[src/rtl/expr_pkg.sv]
// Shared constants and state encoding for the arithmetic-expression protocol.
// Used by the emitter and by the expression checker on the receiving side.
package expr_pkg;

  localparam logic [7:0] CH_ZERO = 8'h30;
  localparam logic [7:0] CH_PLUS = 8'h2B;
  localparam logic [7:0] CH_STAR = 8'h2A;

  localparam logic OP_ADD = 1'b0;
  localparam logic OP_MUL = 1'b1;

  typedef enum logic [1:0] {
    IDLE  = 2'd0,
    DIGIT = 2'd1,
    OP    = 2'd2,
    DONE  = 2'd3
  } state_t;

  function automatic logic [7:0] op_char(input logic op);
    return (op == OP_MUL) ? CH_STAR : CH_PLUS;
  endfunction

  function automatic logic [7:0] digit_char(input logic [3:0] d);
    return CH_ZERO + {4'h0, d};
  endfunction

endpackage

[src/rtl/expr_term_sel.sv]
// Selects the current operand/operator from the latched vectors and encodes it
// as the ASCII character to present on the stream.
module expr_term_sel
  import expr_pkg::*;
#(
  parameter int MAX_TERMS = 8,
  parameter int CNT_W     = 4
) (
  input  logic [4*MAX_TERMS-1:0] digits_q,
  input  logic [MAX_TERMS-2:0]   ops_q,
  input  logic [CNT_W-1:0]       idx,
  input  logic                   is_op,
  output logic [7:0]             code
);

  logic [3:0] dsel;
  logic       osel;

  // Index-driven mux over the latched terms and operators
  always_comb begin
    dsel = 4'h0;
    osel = OP_ADD;
    for (int i = 0; i < MAX_TERMS; i++) begin
      dsel = (idx == CNT_W'(i)) ? digits_q[4*i +: 4] : dsel;
    end
    for (int i = 0; i < MAX_TERMS - 1; i++) begin
      osel = (idx == CNT_W'(i)) ? ops_q[i] : osel;
    end
    code = is_op ? op_char(osel) : digit_char(dsel);
  end

endmodule

[src/rtl/expr_emit.sv]
// Expression transmitter: latches a request and streams "digit (op digit)*"
// one ASCII character per valid/ready handshake.
module expr_emit
  import expr_pkg::*;
#(
  parameter int MAX_TERMS = 8,
  parameter int CNT_W     = 4
) (
  input  logic                   clk,
  input  logic                   clr_n,
  input  logic                   start,
  input  logic [CNT_W-1:0]       term_cnt,
  input  logic [4*MAX_TERMS-1:0] digits,
  input  logic [MAX_TERMS-2:0]   ops,
  output logic [7:0]             ch,
  output logic                   ch_valid,
  input  logic                   ch_ready,
  output logic                   busy,
  output logic                   done,
  output logic                   err
);

  state_t                 state;
  state_t                 state_nx;
  logic [CNT_W-1:0]       idx;
  logic [CNT_W-1:0]       n_q;
  logic [4*MAX_TERMS-1:0] digits_q;
  logic [MAX_TERMS-2:0]   ops_q;
  logic                   err_q;
  logic                   req_ok;
  logic                   load;
  logic [7:0]             code;

  // Request validity: count in range and every used term is a BCD digit
  always_comb begin
    req_ok = (term_cnt != {CNT_W{1'b0}}) && (term_cnt <= CNT_W'(MAX_TERMS));
    for (int i = 0; i < MAX_TERMS; i++) begin
      if ((CNT_W'(i) < term_cnt) && (digits[4*i +: 4] > 4'd9)) begin
        req_ok = 1'b0;
      end else begin
        req_ok = req_ok;
      end
    end
  end

  assign load = (state == IDLE) && start && req_ok;

  // Next-state logic; outputs are decoded from the registered state only
  always_comb begin
    state_nx = state;
    case (state)
      IDLE:    state_nx = load ? DIGIT : IDLE;
      DIGIT: begin
        if (ch_ready) begin
          state_nx = (idx == n_q - CNT_W'(1)) ? DONE : OP;
        end else begin
          state_nx = DIGIT;
        end
      end
      OP:      state_nx = ch_ready ? DIGIT : OP;
      DONE:    state_nx = IDLE;
      default: state_nx = IDLE;
    endcase
  end

  // State, index, request latches and the error pulse
  always_ff @(posedge clk or negedge clr_n) begin
    if (!clr_n) begin
      state    <= IDLE;
      idx      <= {CNT_W{1'b0}};
      n_q      <= {CNT_W{1'b0}};
      digits_q <= {(4*MAX_TERMS){1'b0}};
      ops_q    <= {(MAX_TERMS-1){1'b0}};
      err_q    <= 1'b0;
    end else begin
      state <= state_nx;
      err_q <= (state == IDLE) && start && !req_ok;
      if (load) begin
        n_q      <= term_cnt;
        digits_q <= digits;
        ops_q    <= ops;
        idx      <= {CNT_W{1'b0}};
      end else if ((state == OP) && ch_ready) begin
        idx <= idx + CNT_W'(1);
      end else begin
        idx <= idx;
      end
    end
  end

  expr_term_sel #(
    .MAX_TERMS(MAX_TERMS),
    .CNT_W    (CNT_W)
  ) u_sel (
    .digits_q(digits_q),
    .ops_q   (ops_q),
    .idx     (idx),
    .is_op   (state == OP),
    .code    (code)
  );

  assign ch_valid = (state == DIGIT) || (state == OP);
  assign busy     = ch_valid;
  assign done     = (state == DONE);
  assign err      = err_q;
  assign ch       = ch_valid ? code : 8'h00;

endmodule

[config.mk]
export PLATFORM = ihp-sg13g2
export DESIGN_NAME = expr_emit
export DESIGN_NICKNAME = d
export VERILOG_FILES = /design/src/rtl/expr_pkg.sv /design/src/rtl/expr_term_sel.sv /design/src/rtl/expr_emit.sv
export SDC_FILE = /design/constraint.sdc
export NUM_CORES = 1
export LEC_CHECK = 0
export ABC_AREA = 1
export BUFFER_PORTS_ARGS = -buffer_cell sg13g2_buf_2
export CORE_UTILIZATION = 57
export DETAILED_ROUTE_END_ITERATION = 8
export GPL_ROUTABILITY_DRIVEN = 0
export PLACE_DENSITY = 0.82
export RECOVER_POWER = 25
export SLEW_MARGIN = 0
export SYNTH_ARGS = -nofsm -noshare
export SYNTH_HDL_FRONTEND = slang
export SYNTH_HIERARCHICAL = 1
export SYNTH_SLANG_ARGS = --single-unit
export TNS_END_PERCENT = 10
[constraint.sdc]
create_clock -name clk -period 1.88 [get_ports clk]
set_clock_uncertainty 0.2 [all_clocks]
set_input_delay 0.376 -clock clk [delete_from_list [all_inputs] [get_ports clk]]
set_output_delay 0.376 -clock clk [all_outputs]
set_load 0.01 [all_outputs]
**After elaboration in Yosys (flattened, before gate mapping)**

Cells that the tools add are included.

- Add/subtract/negate cells: 3
- $lt $le $gt $ge: 17
- Eq/ne operators: 11
- Multiplexer cells: 33
- Reduce and logical (&&, ||, !) cells: 19

Operators with widths:

| kind | count |
|---|---|
| 4-bit 2-to-1 mux | 10 |
| 4-bit > comparator (second input constant) | 8 |
| 1-bit 2-to-1 mux | 18 |
| 4-bit by 3-bit equality test with 1-bit output (second input constant) | 4 |
| 3-bit by 4-bit < comparator with 1-bit output (first input constant) | 4 |
| 8-bit 2-to-1 mux | 2 |
| 1-bit logical AND | 13 |
| 4-bit by 2-bit equality test with 1-bit output (second input constant) | 2 |
| 1-bit by 4-bit < comparator with 1-bit output (first input constant) | 2 |
| 2-bit by 4-bit < comparator with 1-bit output (first input constant) | 2 |
| 2-bit case mux with 4 select lines | 1 |
| 6-bit by 4-bit adder with 7-bit output (first input constant) | 1 |
| 4-bit by 1-bit adder with 4-bit output (second input constant) | 1 |
| 2-bit equality test (second input constant) | 2 |
| 4-bit by 1-bit equality test with 1-bit output (second input constant) | 1 |
| 4-bit equality test | 1 |
| 4-bit less-or-equal comparator (second input constant) | 1 |
| 4-bit zero test | 1 |
| 2-bit 2-to-1 mux | 2 |
| 4-bit nonzero test | 1 |
| 4-bit by 1-bit subtractor with 4-bit output (second input constant) | 1 |
| 2-bit by 1-bit equality test with 1-bit output (second input constant) | 1 |
| 2-bit zero test | 1 |
| 2-bit nonzero test | 1 |
| 2 further kinds | 2 |

- Flip-flop bits (word level): 50
- Input port bits: 47
- Output and inout port bits: 12
- Logic and storage cells: 89

**Logic depth before layout (Yosys ltp)**

Gate-level depths: netlist of the first run.

- Word-level depth: 13
- Mapped depth: 13

**By module**

The synthesis of the first run kept the hierarchy.

Modules (own cells, without submodules):

| module | instances | cells each | area an instance (um^2) | sequential area each (um^2) |
|---|---|---|---|---|
| expr_emit | 1 | 292 | 4722.9 | 2449.4 |
| expr_term_sel | 1 | 95 | 812.9 | 0.0 |

**Worst setup path before layout of the first run**

OpenSTA, ideal clock, no wires.

- Kind: input to register
- From: in term_cnt[3]
- To: reg n_q[1]
- Setup time: 0.118 ns
- Arrival time: 1.167 ns
- Data required time: 1.562 ns
- Setup slack: 0.394 ns
- Stages: 12
- Path buffers: 2
- Cell sequence: nor2_2 nand2_1 nand2_1 nand2_1 nor2_2 nand2_2 nor2_2 buf_8 nand2_2 buf_8 nand2_2 nand2_2

- Cells in the longest elaborated chain, start to end: 11

Ends and longest elaborated chain:

| element | RTL line | RTL |
|---|---|---|
| start: declaration | expr_emit.sv:12 | `input logic [CNT_W-1:0] term_cnt,` |
| 4-bit less-or-equal comparator, or another cell as far along | expr_emit.sv:36 | `req_ok = (term_cnt != {CNT_W{1'b0}}) && (term_cnt <= CNT_W'(MAX_TERMS));` |
| 1-bit logical AND, on equally long branches | expr_emit.sv:36, expr_emit.sv:38 |  |
| 1-bit 2-to-1 mux (7 in a row) | expr_emit.sv:38 | `if ((CNT_W'(i) < term_cnt) && (digits[4*i +: 4] > 4'd9)) begin` |
| 1-bit 2-to-1 mux * | expr_emit.sv:38 |  |
| 1-bit logical AND * | expr_emit.sv:46 | `assign load = (state == IDLE) && start && req_ok;` |
| end signal: assignment | expr_emit.sv:71 | `n_q <= {CNT_W{1'b0}};` |
| end signal: assignment | expr_emit.sv:79 | `n_q <= term_cnt;` |
| end: declaration | expr_emit.sv:26 | `logic [CNT_W-1:0] n_q;` |

Mark *: on every way between the ends. The rest lies on a longest branch, timed or not.
A chain may end at the register's enable or synchronous reset.

**Final worst setup path of the first run**

- From: reg idx[2]
- To: out ch[2]

- Cells in the longest elaborated chain, start to end: 12

Ends and longest elaborated chain:

| element | RTL line | RTL |
|---|---|---|
| start: declaration | expr_emit.sv:25 | `logic [CNT_W-1:0] idx;` |
| start signal: assignment | expr_emit.sv:70 | `idx <= {CNT_W{1'b0}};` |
| start signal: assignment | expr_emit.sv:82 | `idx <= {CNT_W{1'b0}};` |
| start signal: assignment | expr_emit.sv:84 | `idx <= idx + CNT_W'(1);` |
| 4-bit zero test | expr_term_sel.sv:24 | `dsel = (idx == CNT_W'(i)) ? digits_q[4*i +: 4] : dsel;` |
| 4-bit 2-to-1 mux (7 in a row) | expr_term_sel.sv:24 |  |
| 4-bit 2-to-1 mux * | expr_term_sel.sv:24 |  |
| 6-bit by 4-bit adder with 7-bit output * | expr_pkg.sv:24 | `return CH_ZERO + {4'h0, d};` |
| 8-bit 2-to-1 mux * | expr_term_sel.sv:29 | `code = is_op ? op_char(osel) : digit_char(dsel);` |
| net code[2] | expr_emit.sv:32 | `logic [7:0] code;` |
| 8-bit 2-to-1 mux * | expr_emit.sv:106 | `assign ch = ch_valid ? code : 8'h00;` |
| end: declaration | expr_emit.sv:15 | `output logic [7:0] ch,` |

The timed path passes the listed nets; every way through them passes the cells marked *.

==> results of run 1 <==
[stage by stage]
step                power, mW  worst slack (ns)  hold WS, ns  cell area, µm²  cells
floorplan                3.12             0.394       0.0634            5540    388
CTS                      3.98            0.0304       0.0938            6350    483
global route             4.25           -0.0866       0.0808            6390    485
global placement         3.48             0.139       0.0766            6160    466
finish                   4.01            0.0518       0.0913            6390    485
detailed placement       3.55           -0.0574       0.0793            6170    468
[cells in the final DEF, fill, tap and decap left out]
cell type,count
nand2_2,75
and2_1,1
nor3_1,6
inv_2,3
buf_1,32
nand2b_1,1
xnor2_1,1
nand3_1,68
mux2_1,1
o21ai_1,9
buf_4,14
nand2_1,62
tielo,2
nor2b_1,27
dfrbpq_1,46
dfrbpq_2,4
buf_8,2
a21oi_2,2
inv_4,1
nor2_1,22
tiehi,1
nor2_2,13
buf_2,61
inv_1,25
xor2_1,2
a21oi_1,4
[repair_timing]
action,CTS,global route
resized for setup,5,7
pin swaps,0,2
setup endpoints to repair,4,6
setup buffers,0,2
[layer usage]
layer / GRT usage (%) / up-vias
Metal1: - / 1462
Metal2: 22.8 / 1243
Metal3: 13.9 / 95
Metal4: 0.290 / 2
Metal5: 0 / -
[registers in the layout, indices dropped and copies added, names as in the netlist]
signal	cells
idx	4
err	1
state	2
n_q	4
ops_q	7
digits_q	32
[logic make-up (layout without fill, tap and decap cells)]
group                  count (synthesis)  after routing  synth area share (%)
XOR/XNOR                               3              3                 0.787
flip-flops                            50             50                  44.2
AND/OR/NAND/NOR                      275            275                  45.0
buffers and inverters                 41            138                  6.72
other                                  2              3                 0.262
AO/OA/AOI/OAI                         15             15                  2.65
multiplexers                           1              1                 0.328
[report_power, final]
| group | total, mW | internal [mW] | switching, mW |
|---|---|---|---|
| Sequential | 2.30 | 2.05 | 0.249 |
| Clock | 0.430 | 0.186 | 0.243 |
| Combinational | 1.28 | 0.589 | 0.688 |
[cell type report]
cell class              instances  share of cell area, %
clock buffers                   9                   2.04
flip-flops and latches         50                   38.4
multi-input cells             294                   42.4
repair buffers                100                   14.2
tie cells                       3                  0.341
inverters                      23                   2.13
clock inverters                 6                  0.511
[worst reg2reg max path: cells and delay by family (launching register included)]
kind	cells	stage delay, ns
and+or+nand+nor	3	0.23
DFF	1	0.20
buffers and inverters	8	0.92
[worst paths after layout]
check,startpoint,to,slack [ns],cells past startpoint
min,digits_q[25],digits_q[25],0.09,2
min reg2reg,digits_q[25],digits_q[25],0.09,2
min in group asynchronous,clr_n,digits_q[26],0.26,1
max reg2reg,state[1],digits_q[11],0.21,11
max,idx[2],ch[2],0.05,9
max in group asynchronous,clr_n,n_q[2],0.69,3
==> flow_summary_export.csv, run 1 <==
group,metric,value,unit
outcome,outcome,"complete, no violations",
critical_path,arrival,1.25,ns
yosys,syn_inst,387,
power_and_ir_drop,powerDensity,627,nW/µm²
yosys,yosysSeqAreaShare,44.2,%
detailed_routing,drt_iter0_drc,222,
detailed_routing,routedWlPerCell,23.0,µm
yosys,synthTopCellsByCount,"nand2_2 (73), nand3_1 (68), nand2_1 (64), dfrbpq_1 (50), nor2b_1 (27)",
cts,cts_root_buf,"buf_4",
global_route,grt_max_degree,9,
timing,maxSlewViolCount,0,
yosys,yosys_warnings,4,
die,die_h,134,µm
min_path,min_path_type,"reg -> reg",
power_and_ir_drop,ir_worst_vdd,0.00482,V
critical_path,critPathKind,"reg -> out",
global_route,grt_pass1_wl,17600,µm
yosys,synth_area,5540,µm²
critical_path,startpoint_type,"flip-flop",
critical_path,cp_cell_sequence,"inv_4, nor2_2, buf_1, nand2_2, o21ai_1, nor2_1, a21oi_2, nor2b_1, buf_2",
timing,tns,0,ns
die,dieArea,17800,µm²
detailed_routing,wl_metal3,4910,µm
layout,final_util,69.1,%
cts,clock_latency,0.24,ns
die,coreArea,9250,µm²
critical_path,crit_buf_inv,3,
layout,drive_gt1_share,36.1,%
global_route,grt_pass1_vias,2787,
detailed_routing,route.metal4.wl,613,µm
cts,cts.sinks,50,
cts,numCtsBuffers,9,
yosys,synth_area_leaders,"dfrbpq_1 (44%), nand2_2 (14%), nand3_1 (11%)",
detailed_routing,routed.top_layer,"Metal5",
yosys,yosys.cell_types.count,24,
critical_path,worst-path-max-fanout,6,
yosys,synth_top_flop_cell,"dfrbpq_1",
timing,rsz0062_at_grt,"true",
layout,antenna-diode-count,0,
critical_path,cpLargestDelayFamily,"simple AND/OR/NAND/NOR gates",
timing,setup_viol,0,
detailed_routing,drc,0,
die,nWellTaps,0,
yosys,yosysTopAreaCell,"dfrbpq_1",
die,start_util,59.8,%
layout,multi_input_comb_area,2710,µm²
die,rows,25,
placement,hpwlAfterDp,9250,µm
global_route,antenna_found_initial,0,
cts,cts_max_path_buffers,2,
cts,path_clk_slew,0.05,ns
die,num_io_pins,59,
layout,nNetsFinal,528,
die,fp.dieW,134,µm
timing,hold_viol_final,0,
timing,finalCriticalPeriod,1.83,ns
global_route,groute.usage.overall,8.95,%
yosys,avgSynthCellArea,14.3,µm²
timing,final.period_utilization,97.2,%
yosys,post-synth-top-count-cell,"nand2_2",
cts,holdBufCountCts,0,
timing,relSlewSlack,88.2,%
power_and_ir_drop,p_leak,214,nW
detailed_routing,wl_metal2,5610,µm
cts,cts_tree,"built",
critical_path,slowest_stage,"dfrbpq_2",
yosys,ys_ff_latch,50,
cts,htreeDepth,3,
layout,regArea,2460,µm²
detailed_routing,dr_total_vias,2802,
layout,fill_cells,470,
global_route,overflow,0,
detailed_routing,ant_nets,0,
placement,port-buffer-count,56,
critical_path,cp-end-kind,"output port",
layout,area_growth,15.5,%
detailed_routing,via_per_inst,5.78,
yosys,synth_top_area_share,44.2,%
critical_path,critPathMaxStageDelay,0.23,ns
timing,fmax,547,MHz
detailed_routing,dr.pass1.iters,5,
timing,tightest_slew,0.296,ns
detailed_routing,wirelength,11100,µm
timing,drv_fanout,0,
critical_path,required,1.30,ns
flow_run,drv_cap,0,
No activity file was read; power rests on OpenSTA's default activity.
==> run 2, diff against run 1 <==
--- a/config.mk
+++ b/config.mk
@@ -11,7 +11,6 @@
 export DETAILED_ROUTE_END_ITERATION = 8
 export GPL_ROUTABILITY_DRIVEN = 0
 export PLACE_DENSITY = 0.82
-export RECOVER_POWER = 25
 export SLEW_MARGIN = 0
 export SYNTH_ARGS = -nofsm -noshare
 export SYNTH_HDL_FRONTEND = slang
==> run 2 against run 1 <==
Compared with the run above: core utilization hardly changed; worst hold slack better by 0.0014 ns; first-iteration DRC count is 3.6% lower; setup slack worse by 0.0048 ns; total power hardly changed; final cell count stayed put; die area stayed put.
==> flow_summary_export.csv, run 2 (synthesis results as in run 1) <==
group,metric,value,unit
critical_path,r2r_slack,0.21,ns
power_and_ir_drop,p_leak,214,nW
critical_path,r2r-end,"digits_q[11]",
timing,final.period_utilization,97.5,%
global_route,grt_max_degree,9,
detailed_routing,drc,0,
timing,drv_fanout,0,
timing,tightest_slew,0.296,ns
layout,antenna-diode-count,0,
power_and_ir_drop,internal-power,2.83,mW
power_and_ir_drop,ir_worst_vdd,0.00478,V
power_and_ir_drop,swShare,29.4,%
layout,largest_reg_flops,32,
power_and_ir_drop,p_seq_share,57.5,%
critical_path,arrival,1.26,ns
placement,pre_cts_slack,-0.0574,ns
timing,hold_viol_final,0,
cts,cts_max_path_buffers,2,
critical_path,crit_buf_inv,3,
critical_path,worstReg2RegStart,"state[1]",
critical_path,critPathMaxStageDelay,0.23,ns
cts,cts.sinks,50,
layout,largestRegisters,"digits_q (32), ops_q (7)",
global_route,overflow,0,
critical_path,reg2regPathDepth,11,
critical_path,critPathKind,"reg -> out",
critical_path,cp-end-kind,"output port",
placement,dp_cells,468,
power_and_ir_drop,powerDensity,627,nW/µm²
global_route,antenna_found_initial,0,
cts,path_clk_slew,0.05,ns
min_path,hold-path-endpoint,"digits_q[25]",
placement,port-buffer-count,56,
power_and_ir_drop,pwr-share-comb,31.9,%
outcome,outcome,"complete, no violations",
cts,htreeDepth,3,
layout,mostFrequentLayoutCells,"nand2_2 (75), nand3_1 (68), buf_2 (63)",
power_and_ir_drop,power.switching,1.18,mW
critical_path,required,1.30,ns
die,fp.dieW,134,µm
cts,holdBufCountCts,0,
critical_path,worst-path-max-fanout,6,
timing,fin_ws,0.0471,ns
layout,drive_gt1_share,36.5,%
detailed_routing,routedWlPerCell,23.1,µm
global_route,groute.usage.overall,8.95,%
die,coreArea,9250,µm²
placement,hpwlAfterDp,9250,µm
detailed_routing,wirelength,11200,µm
layout,nNetsFinal,528,
cts,numCtsBuffers,9,
timing,finalCriticalPeriod,1.83,ns
layout,regMostFlops,"digits_q",
power_and_ir_drop,clockPowerShare,10.6,%
min_path,min_from,"digits_q[25]",
cts,clock_latency,0.23,ns
timing,relSlewSlack,88.2,%
layout,layout_commonest_cell,"nand2_2",
global_route,grt_pass1_vias,2787,
die,start_util,59.8,%
timing,setup_viol,0,
layout,area_growth,15.6,%
layout,final_cells,485,
critical_path,slowest_stage,"dfrbpq_2",
min_path,min_path_cells,2,
die,die_h,134,µm
critical_path,startpoint_type,"flip-flop",
min_path,min_path_type,"reg -> reg",
timing,maxSlewViolCount,0,
cts,cts_tree,"built",
detailed_routing,drt_iter0_drc,214,
timing,fmax,546,MHz
timing,rsz0062_at_grt,"true",
die,nWellTaps,0,
detailed_routing,dr.pass1.iters,4,
global_route,grt_pass1_wl,17600,µm
die,dieArea,17800,µm²
critical_path,cpLargestDelayFamily,"simple AND/OR/NAND/NOR gates",
flow_run,drv_cap,0,
die,num_io_pins,59,
cts,cts_root_buf,"buf_4",
detailed_routing,ant_nets,0,
detailed_routing,dr_total_vias,2804,
die,rows,25,
critical_path,cp_cell_sequence,"inv_4, nor2_2, buf_1, nand2_2, o21ai_1, nor2_1, a21oi_2, nor2b_1, buf_2",
detailed_routing,via_per_inst,5.78,
[run 2: cell count changes in the layout (fill, tap and decap cells not counted)]
| cell | before | now |
|---|---|---|
| buf_1 | 32 | 30 |
| buf_2 | 61 | 63 |
[run 2: cell type report]
type,instances,area [µm²]
Clock inverter,6,32.7
Multi-Input combinational cell,294,2710
Clock buffer,9,131
Fill cell,470,2860
Inverter,23,136
Timing Repair Buffer,100,909
Tie cell,3,21.8
Sequential cell,50,2460
[run 2: through the flow]
| step | TNS [ns] | power [mW] | util [%] | instance area [µm²] | hold slack [ns] |
|---|---|---|---|---|---|
| after floorplan | 0 | 3.12 | - | 5540 | 0.0634 |
| after global placement | 0 | 3.48 | 66.6 | 6160 | 0.0766 |
| after detailed placement | -0.0757 | 3.55 | 66.7 | 6170 | 0.0793 |
| after CTS | 0 | 3.98 | 68.6 | 6350 | 0.0938 |
| after global routing | -0.245 | 4.25 | 69.1 | 6400 | 0.0808 |
| final | 0 | 4.01 | 69.1 | 6400 | 0.0926 |
[run 2: worst min-delay path, stage by stage (launching register included)]
cell and delay [ns]:
dfrbpq_1 0.19, nand2_2 0.04, nand2_2 0.03
[run 2: timing repair]
item	CTS	global route
resized for setup	5	7
setup buffers	0	2
pin swaps	0	2
endpoints found under the setup margin	4	6
[run 2: power by group through the flow]
stage / Combinational [mW] / Sequential [mW] / Clock, mW
2_1_floorplan: 0.889 / 2.23 / 0
3_3_place_gp: 1.17 / 2.31 / 0
3_5_place_dp: 1.23 / 2.32 / 0
4_1_cts: 1.24 / 2.31 / 0.436
5_1_grt: 1.42 / 2.34 / 0.482
6_report: 1.28 / 2.31 / 0.426
[run 2: how the worst max path moves through the flow]
stage,depth (start not counted),slack [ns],end,start
after global routing,8,-0.09,ch[2],idx[2]
after CTS,10,0.03,ch[0],idx[3]
after detailed placement,10,-0.06,digits_q[11],start
after floorplan,12,0.39,n_q[1],term_cnt[3]
after global placement,12,0.14,digits_q[26],term_cnt[3]
final,9,0.05,ch[2],idx[2]
[run 2: metal layers]
metal / routed length (µm) / track usage [%]
Metal5: 31 / 0
Metal4: 622 / 0.290
Metal3: 4940 / 13.9
Metal2: 5590 / 22.8
==> run 3, diff against run 2 <==
--- a/config.mk
+++ b/config.mk
@@ -10,6 +10,7 @@
 export CORE_UTILIZATION = 57
 export DETAILED_ROUTE_END_ITERATION = 8
 export GPL_ROUTABILITY_DRIVEN = 0
+export GPL_TIMING_DRIVEN = 0
 export PLACE_DENSITY = 0.82
 export SLEW_MARGIN = 0
 export SYNTH_ARGS = -nofsm -noshare
==> run 3 against run 2 <==
Compared with the run above: final cell count grew 2.9%; register-to-register slack better by 0.14 ns; total power is 2.6% higher; wire length rose by 6.3%; via count down 0.61%; critical path depth grew 5; flip-flop and latch count is the same; sequential power hardly changed; global-route usage up 0.43 points; clock-buffer cell count did not move; combinational power rose by 9%; clock power about the same.
==> flow_summary_export.csv, run 3 (synthesis results as in run 1) <==
group,metric,value,unit
outcome,outcome,"complete, no violations",
timing,relSlewSlack,85.4,%
critical_path,critPathKind,"in -> reg",
cts,numCtsBuffers,9,
layout,final_util,71.4,%
power_and_ir_drop,p_leak,203,nW
critical_path,required,1.80,ns
detailed_routing,dr_total_vias,2787,
layout,area_growth,19.4,%
global_route,antenna_found_initial,0,
die,coreArea,9250,µm²
detailed_routing,wl_metal3,5170,µm
critical_path,crit_buf_inv,6,
placement,port-buffer-count,56,
detailed_routing,routedWlPerCell,23.8,µm
layout,layout_commonest_cell,"nand2_2",
critical_path,cpLargestDelayFamily,"buffers and inverters",
timing,hold_ws,0.0886,ns
detailed_routing,wirelength,11900,µm
timing,rsz0062_at_grt,"true",
critical_path,worst-path-max-fanout,8,
cts,cts_max_path_buffers,2,
critical_path,slowest_stage,"o21ai_1",
cts,htreeDepth,3,
die,dieArea,17800,µm²
timing,maxSlewViolCount,0,
critical_path,critPathMaxStageDelay,0.22,ns
cts,cts_root_buf,"buf_4",
critical_path,cp-end-kind,"flip-flop",
die,fp.dieW,134,µm
global_route,grt_pass1_vias,2904,
timing,setup_viol,0,
layout,mostFrequentLayoutCells,"nand2_2 (77), nand3_1 (68), buf_2 (63)",
placement,hpwlAfterDp,9530,µm
layout,largest_reg_flops,32,
critical_path,cp_cell_sequence,"buf_2, o21ai_1, nand2_1, nor2_1, nor2_1, nor2_2, buf_8, buf_2, nand2_2, buf_4, buf_8, buf_1, nand2_2, nand2_2",
cts,path_clk_slew,0.05,ns
global_route,groute.usage.overall,9.38,%
cts,cts.sinks,50,
min_path,min_path_type,"reg -> reg",
detailed_routing,via_per_inst,5.59,
cts,clock_latency,0.23,ns
die,die_h,134,µm
timing,tightest_slew,0.366,ns
detailed_routing,ant_nets,0,
layout,antenna-diode-count,0,
detailed_routing,wl_metal2,6200,µm
timing,finalCriticalPeriod,1.83,ns
critical_path,arrival,1.75,ns
detailed_routing,drt_iter0_drc,181,
layout,largestRegisters,"digits_q (32), ops_q (7)",
detailed_routing,dr.pass1.iters,4,
power_and_ir_drop,ir_worst_vdd,0.0114,V
detailed_routing,drc,0,
global_route,overflow,0,
layout,regMostFlops,"digits_q",
global_route,grt_pass1_wl,18400,µm
timing,fmax,547,MHz
die,nWellTaps,0,
die,start_util,59.8,%
timing,hold_viol_final,0,
layout,nNetsFinal,542,
cts,cts_tree,"built",
power_and_ir_drop,powerDensity,623,nW/µm²
critical_path,startpoint_type,"input port",
detailed_routing,route.metal4.wl,510,µm
layout,drive_gt1_share,37.1,%
critical_path,cpMostUsedCell,"nand2_2",
global_route,grt_max_degree,9,
flow_run,drv_cap,0,
die,rows,25,
timing,drv_fanout,0,
die,num_io_pins,59,
timing,final.period_utilization,97.2,%
==> run 3: where the power goes <==
part | switching (mW) | internal, mW
clock | 0.239 | 0.186
combinational | 0.745 | 0.658
sequential | 0.236 | 2.05
==> run 3: metrics by stage <==
stage / instance area, µm² / setup slack, ns / power [mW] / cells / setup TNS, ns
2_1_floorplan: 5540 / 0.394 / 3.12 / 388 / 0
3_3_place_gp: 6050 / 0.162 / 3.46 / 444 / 0
3_5_place_dp: 6230 / -0.311 / 3.56 / 468 / -10.02
4_1_cts: 6460 / 0.00181 / 4.00 / 488 / 0
5_1_grt: 6610 / -0.0282 / 4.35 / 499 / -0.106
6_report: 6610 / 0.0531 / 4.12 / 499 / 0
==> run 3: final timing paths <==
check	from	endpoint	slack, ns	cells past startpoint
max in group asynchronous	clr_n	digits_q[2]	0.86	3
setup reg to reg	state[1]	digits_q[2]	0.35	9
hold / removal	digits_q[27]	digits_q[27]	0.09	2
min in group asynchronous	clr_n	ops_q[5]	0.29	2
setup / recovery	digits[14]	digits_q[2]	0.05	14
hold reg to reg	digits_q[27]	digits_q[27]	0.09	2
==> run 3: timing repair <==
action | in CTS | in global routing
setup buffers | 5 | 11
endpoints found under the hold margin | 0 | 0
hold buffers | 0 | 0
endpoints found under the setup margin | 37 | 36
pin swaps | 3 | 8
gates resized for setup | 9 | 13
==> run 3: layer usage <==
layer	track usage (%)	up-vias	part of all wire [%]
Metal1	-	1481	-
Metal2	23.2	1226	52
Metal3	15.2	80	44
Metal4	0	0	4.3
Metal5	0	-	0
==> run 3: final cells by class <==
class,count,area [µm²]
Multi-Input combinational cell,294,2730
Fill cell,473,2650
Sequential cell,50,2460
Timing Repair Buffer,96,865
Buffer,18,236
Inverter,23,138
Clock buffer,9,131
Clock inverter,6,32.7
Tie cell,3,21.8
==> run 3: worst min-delay path: cells and delay by family, from the launching register on <==
kind / cells / cell delay (ns)
and+or+nand+nor: 2 / 0.08
DFF: 1 / 0.18
